--- src/rtl/saida_bcd_seq_pkg.sv ---
// Shared types and defaults for the sequential binary-to-BCD converter.
// Holds the engine state encoding, default sizing and the digit-count check.
// Pure declarations; no logic, no latency, no flow control.
package saida_pkg;

  typedef enum logic [1:0] {
    S_IDLE  = 2'd0,
    S_SHIFT = 2'd1,
    S_DONE  = 2'd2
  } state_t;

  localparam int DEF_DATA_W = 32;
  localparam int DEF_DIGITS = 10;
  localparam int DEF_NCH    = 2;
  localparam logic [1:0] DEF_SIGNED_MASK = 2'b01;

  // Decimal digits needed for a w-bit magnitude: ceil(w * log10(2)).
  // log10(2) ~= 0.30103, so integer arithmetic is enough for any sane width.
  function automatic int min_digits(input int w);
    return (w * 30103 + 99999) / 100000;
  endfunction

endpackage

--- src/rtl/saida_bcd_seq_if.sv ---
// Request/result bundle between the display path and the BCD converter.
// Wires only; latency and timing are set by the converter.
// No backpressure: requests are strobes, results are held levels plus a done pulse.
interface saida_bcd_seq_if
  import saida_pkg::*;
#(
  parameter int DATA_W = DEF_DATA_W,
  parameter int DIGITS = DEF_DIGITS,
  parameter int NCH    = DEF_NCH
);

  logic [NCH-1:0]          req;
  logic [NCH*DATA_W-1:0]   val;
  logic [NCH*DIGITS*4-1:0] bcd;
  logic [NCH-1:0]          neg;
  logic [NCH-1:0]          valid;
  logic [NCH-1:0]          done;
  logic                    busy;

  modport master (output req, val, input bcd, neg, valid, done, busy);
  modport slave  (input req, val, output bcd, neg, valid, done, busy);

endinterface

--- src/rtl/saida_bcd_seq_dabble_step.sv ---
// One double-dabble step: add 3 to every digit >= 5, then shift in one bit.
// Purely combinational, zero latency.
// No flow control; the caller decides when to register the result.
module bcd_dabble_step #(
  parameter int DIGITS = 10
) (
  input  logic [DIGITS*4-1:0] acc_in,
  input  logic                bit_in,
  output logic [DIGITS*4-1:0] acc_out
);

  logic [DIGITS*4-1:0] corr;

  // Correct each digit so the following doubling carries into the next decade.
  always_comb begin
    corr = acc_in;
    for (int d = 0; d < DIGITS; d++) begin
      if (acc_in[d*4 +: 4] >= 4'd5) begin
        corr[d*4 +: 4] = acc_in[d*4 +: 4] + 4'd3;
      end
    end
    acc_out = {corr[DIGITS*4-2:0], bit_in};
  end

endmodule

--- src/rtl/saida_bcd_seq.sv ---
// Multi-channel binary-to-BCD converter sharing one bit-serial double-dabble engine.
// Latency DATA_W+2 edges from request to done on an idle engine; DATA_W+2 cycles per conversion.
// No backpressure: a newer request overwrites an unconverted value (last writer wins).
module saida_bcd_seq
  import saida_pkg::*;
#(
  parameter int DATA_W = DEF_DATA_W,
  parameter int DIGITS = DEF_DIGITS,
  parameter int NCH    = DEF_NCH,
  parameter logic [NCH-1:0] SIGNED_MASK = NCH'(DEF_SIGNED_MASK)
) (
  input  logic            clock,
  input  logic            reset,
  saida_bcd_seq_if.slave  bus
);

  localparam int ACC_W = DIGITS * 4;
  localparam int CH_W  = (NCH > 1) ? $clog2(NCH) : 1;
  localparam int CNT_W = (DATA_W > 1) ? $clog2(DATA_W) : 1;

  if (DIGITS < min_digits(DATA_W)) begin : g_digits_too_few
    $error("DIGITS too small to hold a DATA_W-bit magnitude");
  end

  logic [DATA_W-1:0] hold [NCH];
  logic [NCH-1:0]    pend;
  state_t            state;
  logic [CH_W-1:0]   ptr;
  logic [CH_W-1:0]   gnt;
  logic [CH_W-1:0]   cur;
  logic              any_pend;
  logic [DATA_W-1:0] hold_g;
  logic              neg_in;
  logic [DATA_W-1:0] mag;
  logic              flag;
  logic [ACC_W-1:0]  acc;
  logic [ACC_W-1:0]  acc_nxt;
  logic [CNT_W-1:0]  cnt;

  logic [NCH*ACC_W-1:0] bcd_q;
  logic [NCH-1:0]       neg_q;
  logic [NCH-1:0]       valid_q;
  logic [NCH-1:0]       done_q;

  // Round-robin pick: first pending channel at or after the pointer.
  always_comb begin
    any_pend = 1'b0;
    gnt      = '0;
    for (int i = 0; i < NCH; i++) begin
      if (!any_pend && pend[(int'(ptr) + i) % NCH]) begin
        any_pend = 1'b1;
        gnt      = CH_W'((int'(ptr) + i) % NCH);
      end
    end
    hold_g = hold[gnt];
    neg_in = SIGNED_MASK[gnt] & hold_g[DATA_W-1];
  end

  bcd_dabble_step #(.DIGITS(DIGITS)) u_step (
    .acc_in  (acc),
    .bit_in  (mag[DATA_W-1]),
    .acc_out (acc_nxt)
  );

  // Capture requests; a request on the same edge as its grant keeps the channel pending.
  always_ff @(posedge clock or posedge reset) begin
    if (reset) begin
      for (int c = 0; c < NCH; c++) hold[c] <= '0;
      pend <= '0;
    end else begin
      for (int c = 0; c < NCH; c++) begin
        if (bus.req[c]) begin
          hold[c] <= bus.val[c*DATA_W +: DATA_W];
          pend[c] <= 1'b1;
        end else if (state == S_IDLE && any_pend && gnt == CH_W'(c)) begin
          pend[c] <= 1'b0;
        end
      end
    end
  end

  // Engine: grant and load magnitude, shift DATA_W bits, then publish.
  always_ff @(posedge clock or posedge reset) begin
    if (reset) begin
      state <= S_IDLE;
      ptr   <= '0;
      cur   <= '0;
      mag   <= '0;
      flag  <= 1'b0;
      acc   <= '0;
      cnt   <= '0;
    end else begin
      case (state)
        S_IDLE: begin
          if (any_pend) begin
            cur   <= gnt;
            ptr   <= (gnt == CH_W'(NCH-1)) ? '0 : gnt + CH_W'(1);
            flag  <= neg_in;
            mag   <= neg_in ? (~hold_g + DATA_W'(1)) : hold_g;
            acc   <= '0;
            cnt   <= '0;
            state <= S_SHIFT;
          end
        end
        S_SHIFT: begin
          acc <= acc_nxt;
          mag <= {mag[DATA_W-2:0], 1'b0};
          cnt <= cnt + CNT_W'(1);
          if (cnt == CNT_W'(DATA_W-1)) state <= S_DONE;
        end
        S_DONE:  state <= S_IDLE;
        default: state <= S_IDLE;
      endcase
    end
  end

  // Per-channel result registers; only the granted channel is touched.
  always_ff @(posedge clock or posedge reset) begin
    if (reset) begin
      bcd_q   <= '0;
      neg_q   <= '0;
      valid_q <= '0;
      done_q  <= '0;
    end else begin
      done_q <= '0;
      if (state == S_DONE) begin
        bcd_q[cur*ACC_W +: ACC_W] <= acc;
        neg_q[cur]   <= flag;
        valid_q[cur] <= 1'b1;
        done_q[cur]  <= 1'b1;
      end
    end
  end

  assign bus.bcd   = bcd_q;
  assign bus.neg   = neg_q;
  assign bus.valid = valid_q;
  assign bus.done  = done_q;
  assign bus.busy  = (state != S_IDLE);

endmodule
--- src/flat_wrapper.sv ---
// flat-port wrapper written by rule: the top's interface ports become plain ports
module saida_bcd_seq_flat import saida_pkg::*;
#(
  parameter int DATA_W = DEF_DATA_W,
  parameter int DIGITS = DEF_DIGITS,
  parameter int NCH    = DEF_NCH,
  parameter logic [NCH-1:0] SIGNED_MASK = NCH'(DEF_SIGNED_MASK)
)
  (clock, reset, bus_req, bus_val, bus_bcd, bus_neg, bus_valid, bus_done, bus_busy);
  saida_bcd_seq_if #(.DATA_W(DATA_W), .DIGITS(DIGITS), .NCH(NCH)) bus_i ();
  input  logic clock;
  input  logic reset;
  input wire logic [$bits(bus_i.req)-1:0] bus_req;
  input wire logic [$bits(bus_i.val)-1:0] bus_val;
  output wire logic [$bits(bus_i.bcd)-1:0] bus_bcd;
  output wire logic [$bits(bus_i.neg)-1:0] bus_neg;
  output wire logic [$bits(bus_i.valid)-1:0] bus_valid;
  output wire logic [$bits(bus_i.done)-1:0] bus_done;
  output wire logic [$bits(bus_i.busy)-1:0] bus_busy;
  assign bus_i.req = bus_req;
  assign bus_i.val = bus_val;
  assign bus_bcd = bus_i.bcd;
  assign bus_neg = bus_i.neg;
  assign bus_valid = bus_i.valid;
  assign bus_done = bus_i.done;
  assign bus_busy = bus_i.busy;
  saida_bcd_seq #(.DATA_W(DATA_W), .DIGITS(DIGITS), .NCH(NCH), .SIGNED_MASK(SIGNED_MASK)) u_core (.clock(clock), .reset(reset), .bus(bus_i));
endmodule
--- config.mk ---
export PLATFORM = ihp-sg13g2
export DESIGN_NAME = saida_bcd_seq_flat
export DESIGN_NICKNAME = d
export VERILOG_FILES = /design/src/rtl/saida_bcd_seq_pkg.sv /design/src/rtl/saida_bcd_seq_if.sv /design/src/rtl/saida_bcd_seq_dabble_step.sv /design/src/rtl/saida_bcd_seq.sv /design/src/flat_wrapper.sv
export SDC_FILE = /design/constraint.sdc
export NUM_CORES = 1
export LEC_CHECK = 0
export BUFFER_PORTS_ARGS = -buffer_cell sg13g2_buf_2
export CELL_PAD_IN_SITES_DETAIL_PLACEMENT = 1
export CELL_PAD_IN_SITES_GLOBAL_PLACEMENT = 1
export CORE_MARGIN = 20
export CORE_UTILIZATION = 43
export DETAILED_ROUTE_END_ITERATION = 10
export PLACE_DENSITY = 0.89
export SLEW_MARGIN = 20
export SYNTH_ARGS = -nofsm -noshare
export SYNTH_HDL_FRONTEND = slang
export SYNTH_SLANG_ARGS = --single-unit
export TNS_END_PERCENT = 30
--- constraint.sdc ---
create_clock -name clock -period 4.95 [get_ports clock]
set_input_delay 0.99 -clock clock [delete_from_list [all_inputs] [get_ports clock]]
set_output_delay 0.99 -clock clock [all_outputs]
set_load 0.05 [all_outputs]
==> flow_metrics.py, run 1 <==
metrics = {
    "run_status": {
        "status": "completed",
    },
    "floorplan": {
        "die_area_mm2": 0.0658,
        "die_h_um": 257,
        "num_rows": 56,
        "core_area_mm2": 0.0457,
        "initial_core_util_pct": 44.1,
        "io_pins": 155,
        "tap-cell-count": 0,
        "die_width_um": 257,
    },
    "sta": {
        "fin_hold_ws_ns": 0.281,
        "drv_fanout": 0,
        "timing.fmax_mhz": 482,
        "clock_skew_ns": 0.00941,
        "fin_crit_sh_pct": 41.9,
        "setup_violations": 0,
        "worst_slew_margin_rel_pct": 82.4,
        "period_minus_slack_ns": 2.07,
        "timing_worst_slew_pin_value_ns": 0.441,
        "grt_setup_unrepaired": "false",
        "maxSlewViolCount": 0,
        "hold_violations": 0,
        "fin_setup_tns_ns": 0,
    },
    "power": {
        "finalPower_uw": 5340,
        "cell_internal_pwr_uw": 4210,
        "seq_power_share_pct": 56.6,
        "switching_share_pct": 21.0,
        "vdd_ir_drop_max_v": 0.00258,
        "power_frac_clock_pct": 30.9,
        "powerDensity_mw_per_mm2": 230,
        "netSwitchingPower_uw": 1120,
        "comb_power_share_pct": 12.4,
        "power_leakage_uw": 1.45,
    },
    "place": {
        "place_hpwl_um": 32100,
        "numPlacedInstances": 1182,
        "buffer_ports.inserted": 154,
        "gp_routability_congestion": 0.531,
        "place_area_mm2": 0.0215,
    },
    "cells_and_area": {
        "stdcell_count": 1224,
        "nFillCells": 2868,
        "area_growth_pct": 15.2,
        "layout.nets": 1291,
        "layout-drive-gt1-share_pct": 16.3,
        "antenna-diode-count": 0,
        "final_instance_area_mm2": 0.0232,
    },
    "routing": {
        "residual_antenna_violating_net_count_after_detailed_routing": 0,
        "dr.pass1.iters": 5,
        "drtIter0Drc": 458,
        "routed_wl_um": 42100,
        "route.detailed.drc": 0,
        "post_drt_wl_per_cell_um": 34.4,
        "via_count": 8353,
        "vias_per_cell": 6.82,
    },
    "clock_network": {
        "post-cts-setup-buffers": 0,
        "cts_tree": "done",
        "cts.sinks": 234,
        "htreeDepth": 3,
        "reg_clk_slew_reported_paths_ns": 0.02,
        "clock_path_buffers": 3,
        "hold_buf_cts": 0,
        "cts_resized": 0,
        "root_buffer": "buf_8",
        "cts_made_buffers": 39,
        "clk-insertion-delay-late_ns": 0.30,
    },
    "synth": {
        "syn_avg_cell_area_um2": 19.6,
        "post-synth-top-area-fraction_pct": 56.9,
        "ys_seq_elements": 234,
        "synth.area.top_cells": "dfrbpq_1 (57%), mux2_1 (14%), o21ai_1 (3.9%), buf_1 (3.5%), a22oi_1 (2.7%)",
        "synth-warning-count": 1,
        "ys_types": 29,
        "ys_dominant_reg_cell": "dfrbpq_1",
        "synth_seq_area_share_pct": 56.9,
        "mappedNetlistArea_mm2": 0.0202,
        "synth_area_leader_cell": "dfrbpq_1",
        "syn_inst": 1029,
        "postSynthNetCount": 1097,
    },
    "setup_path": {
        "endpoint_kind": "asynchronous set/reset pin",
        "max_stage_delay_ns": 0.26,
        "cp-start-kind": "input port",
        "worst_ep_arrival_time_ns": 2.18,
        "critical-path-slowest-cell": "buf_1",
        "crit_path_max_fanout": 8,
        "critPathKind": "in -> async",
        "worstPathCellList": "buf_2, inv_2, buf_1, buf_1, buf_1, buf_1, buf_1",
        "crit_required_ns": 5.06,
        "cp_common_cell": "buf_1",
    },
    "flow_run": {
        "maxCapViolations": 0,
    },
    "global_routing": {
        "number_of_global_route_vias_before_repair": 8837,
        "gr_overflow_total": 0,
        "grtUsageTotal_pct": 8.39,
        "grt_first_pass_wirelength_um": 65000,
        "grt_max_degree": 9,
        "number_of_antenna_violations_at_the_first_check_in_global_routing": 0,
    },
    "hold_path": {
        "hp-class": "reg -> reg",
    },
}
worst max-delay path: cells and delay by family:
| kind | cells | cell delay, ns |
|---|---|---|
| buffers and inverters | 7 | 1.19 |
final cells by class:
class,instances,area (um^2),share of cell area [%]
repair buffers,257,2140,9.23
clock buffers,42,1710,7.36
inverters,36,198,0.852
multi-input cells,655,7710,33.2
flip-flops and latches,234,11500,49.4
layer usage:
layer	vias up	track usage, %	part of all wire (%)	routed length (um)
Metal5	-	0	0	0
Metal1	4183	-	-	-
Metal3	159	12.8	43	18300
Metal2	4011	21.6	55	22900
Metal4	0	0.0730	2.1	879
logic make-up (layout without fill, tap and decap cells):
kind of cell	count (synthesis)	in the layout	synth area share, %
AO/OA/AOI/OAI	211	211	10.5
XOR/XNOR	31	31	2.23
buffers and inverters	140	335	4.91
flip-flops	234	234	56.9
multiplexers	158	158	14.2
AND/OR/NAND/NOR	255	255	11.3
per-stage QoR:
step / util [%] / setup slack [ns]
2_1_floorplan: - / 1.75
3_3_place_gp: 47.1 / 2.65
4_1_cts: 50.8 / 2.87
6_report: 50.8 / 2.88
5_1_grt: 50.8 / 2.80
3_5_place_dp: 47.1 / 2.59
Yosys cell counts, drive strengths merged (10+ instances only):
cell,instances
mux2,158
nor2,54
inv,36
or2,10
xnor2,18
o21ai,87
a21o,19
nor3,28
nand4,12
xor2,13
dfrbpq,234
a22oi,50
nand3,29
nor4,10
buf,104
a21oi,48
nand2,66
sequential cells by signal (all words and copies together), names as in the netlist, 2 cells and up:
register          flops
u_core.bus.bcd       80
u_core.hold          64
u_core.acc           40
u_core.mag           32
u_core.cnt            5
u_core.bus.done       2
u_core.bus.neg        2
u_core.bus.valid      2
u_core.pend           2
u_core.state          2
placed cells by master (no fill, tap or decap):
master and instances:
inv_1 35, nand2b_1 7, xor2_1 13, o21ai_1 87, and2_1 6, or2_1 10, and3_1 3, nand3_1 29
a21o_1 19, nand3b_1 8, dfrbpq_1 234, xnor2_1 18, nor2b_1 6, buf_2 154, nor4_2 3, buf_1 103
mux2_1 158, nand2_1 66, a21oi_1 48, inv_2 1, a221oi_1 7, nor2_1 54, or4_1 8, a22oi_1 50
buf_8 9, nor4_1 7, nor3_1 28, or3_1 8, buf_16 33, nand4_1 12
path summary, 6_finish.rpt:
check                               startpoint  slack (ns)             endpoint  cells past startpoint
max                                      reset        2.88   u_core.bus.bcd[51]                      7
min                        u_core.bus.valid[1]        0.28  u_core.bus.valid[1]                      1
max reg2reg                     u_core.pend[0]        3.09       u_core.mag[30]                      8
min reg2reg                u_core.bus.valid[1]        0.28  u_core.bus.valid[1]                      1
max in group clock             u_core.state[0]        3.05             bus_busy                      2
min in group asynchronous                reset        1.08       u_core.acc[32]                      3
power by group through the flow:
| stage | clock network, uW | logic, uW | registers, uW |
|---|---|---|---|
| 2_1_floorplan | 0 | 343 | 3140 |
| 3_3_place_gp | 0 | 635 | 3030 |
| 3_5_place_dp | 0 | 662 | 3040 |
| 4_1_cts | 1660 | 670 | 3030 |
| 5_1_grt | 1730 | 716 | 3050 |
| 6_report | 1650 | 665 | 3020 |
No activity file was read; power rests on OpenSTA's default activity.
==> run 2, diff against run 1 <==
- CORE_UTILIZATION: 43 -> 47
- PLACE_DENSITY: 0.89 -> 0.92
- clock period: 4.95 -> 2.12 ns (I/O delays scaled with it)
==> flow_metrics.py, run 2 (synthesis gave the netlist of run 1 again) <==
metrics = {
    "setup_path": {
        "critPathKind": "reg -> reg",
        "crit_path_max_fanout": 7,
        "crit_required_ns": 2.28,
        "cp_num_buf_inv": 1,
        "cp-start-kind": "flip-flop",
        "critical-path-slowest-cell": "or4_1",
        "worst_ep_arrival_time_ns": 2.05,
        "worst_r2r_endpoint": "u_core.mag[28]",
        "endpoint_kind": "flip-flop",
        "critical_path.top_delay_family": "simple AND/OR/NAND/NOR gates",
        "max_stage_delay_ns": 0.30,
        "r2r_setup_slk_ns": 0.23,
        "r2r_cells": 7,
        "worstPathCellList": "or4_1, nor4_2, a22oi_1, buf_2, nor4_1, a21oi_1, nand3b_1",
        "rr_startpoint": "u_core.hold[32]",
    },
    "power": {
        "switching_share_pct": 21.4,
        "vdd_ir_drop_max_v": 0.00515,
        "cell_internal_pwr_uw": 9840,
        "power_leakage_uw": 1.22,
        "netSwitchingPower_uw": 2690,
        "seq_power_share_pct": 56.4,
        "comb_power_share_pct": 12.6,
        "powerDensity_mw_per_mm2": 536,
        "power_frac_clock_pct": 31.0,
    },
    "sta": {
        "worst_slew_margin_rel_pct": 79.9,
        "hold_violations": 0,
        "setup_violations": 0,
        "fin_crit_sh_pct": 89.2,
        "grt_setup_unrepaired": "false",
        "fin_hold_ws_ns": 0.286,
        "maxSlewViolCount": 0,
        "timing.fmax_mhz": 529,
        "clock_skew_ns": 0.00807,
        "timing_worst_slew_pin_value_ns": 0.505,
        "fin_setup_tns_ns": 0,
        "drv_fanout": 0,
        "period_minus_slack_ns": 1.89,
    },
    "clock_network": {
        "post-cts-setup-buffers": 0,
        "cts_tree": "done",
        "clk-insertion-delay-late_ns": 0.29,
        "clock_path_buffers": 3,
        "cts_made_buffers": 39,
        "hold_buf_cts": 0,
        "root_buffer": "buf_8",
        "reg_clk_slew_reported_paths_ns": 0.03,
        "htreeDepth": 3,
        "cts_resized": 0,
        "cts.sinks": 234,
    },
    "hold_path": {
        "hold_path.startpoint": "u_core.bus.valid[1]",
        "worstHoldPathCells": 1,
        "hold_path_end": "u_core.bus.valid[1]",
        "hp-class": "reg -> reg",
    },
    "global_routing": {
        "grt_max_degree": 9,
        "gr_overflow_total": 0,
        "number_of_global_route_vias_before_repair": 8845,
        "grt_first_pass_wirelength_um": 66900,
        "grtUsageTotal_pct": 9.32,
        "number_of_antenna_violations_at_the_first_check_in_global_routing": 0,
    },
    "flow_run": {
        "maxCapViolations": 0,
    },
    "floorplan": {
        "core_area_mm2": 0.0422,
        "die_h_um": 247,
        "die_area_mm2": 0.0611,
        "die_width_um": 247,
        "tap-cell-count": 0,
        "num_rows": 54,
        "initial_core_util_pct": 47.7,
        "io_pins": 155,
    },
    "routing": {
        "residual_antenna_violating_net_count_after_detailed_routing": 0,
        "vias_per_cell": 6.91,
        "post_drt_wl_per_cell_um": 35.2,
        "route.detailed.drc": 0,
        "dr.pass1.iters": 4,
        "drtIter0Drc": 459,
        "via_count": 8564,
        "routed_wl_um": 43600,
    },
    "cells_and_area": {
        "area_growth_pct": 15.9,
        "layout.nets": 1306,
        "max_ffs_per_register": 80,
        "antenna-diode-count": 0,
        "final_cell_mix": "dfrbpq_1 (234), buf_2 (162), mux2_1 (158)",
        "nFillCells": 2588,
        "layout-drive-gt1-share_pct": 17.0,
        "final_common_cell": "dfrbpq_1",
    },
    "place": {
        "buffer_ports.inserted": 154,
        "place_hpwl_um": 31700,
        "gp_routability_congestion": 0.539,
    },
    "run_status": {
        "status": "completed",
    },
}
[run 2: cell types whose count changed in the layout (fill, tap and decap cells not counted)]
cell	delta
buf_2	+8
buf_4	+3
buf_1	+4
inv_2	-1
inv_4	+1
[run 2: worst max path at each step]
stage	startpoint	to	slack [ns]	depth (start not counted)
after floorplan	reset	u_core.acc[0]	0.46	1
after global placement	u_core.hold[32]	u_core.mag[28]	0.39	7
after detailed placement	u_core.hold[32]	u_core.mag[28]	0.28	7
final	u_core.hold[32]	u_core.mag[28]	0.23	7
after CTS	u_core.hold[32]	u_core.mag[28]	0.24	7
after global routing	u_core.hold[32]	u_core.mag[28]	0.09	7
[run 2: worst reg2reg max path: cells and delay by family (launching register included)]
family                 cells  stage delay, ns
and+or+nand+nor            4            0.94
AOI/OAI and AO/OA          2            0.43
DFF                        1            0.23
buffers and inverters      1            0.16
[run 2: layout make-up]
type	instances	area (um^2)	share of cell area, %
flip-flops and latches	234	11500	49.0
multi-input cells	655	7710	33.0
repair buffers	272	2290	9.80
clock buffers	42	1710	7.31
inverters	36	201	0.862
[run 2: metrics by stage]
stage | util (%) | cell area, um^2 | setup WS [ns] | power (uW) | cells
2_1_floorplan | - | 20200 | 0.459 | 8120 | 1029
3_3_place_gp | 51.3 | 21700 | 0.394 | 8540 | 1197
3_5_place_dp | 51.3 | 21700 | 0.281 | 8630 | 1197
4_1_cts | 55.3 | 23400 | 0.240 | 12600 | 1239
5_1_grt | 55.3 | 23400 | 0.0906 | 12900 | 1239
6_report | 55.3 | 23400 | 0.230 | 12500 | 1239
[run 2: metal layers]
layer | routed length (um) | vias up | track usage (%)
Metal5 | 0 | - | 0
Metal4 | 1040 | 0 | 0
Metal3 | 18400 | 183 | 13.7
Metal2 | 24100 | 4164 | 24.8
Metal1 | - | 4217 | -
[run 2: power groups by stage]
stage	clock (uW)	sequential [uW]	combinational, uW
6_report	3890	7070	1580
5_1_grt	4070	7110	1690
4_1_cts	3900	7060	1590
3_5_place_dp	0	7090	1550
3_3_place_gp	0	7050	1490
2_1_floorplan	0	7320	800
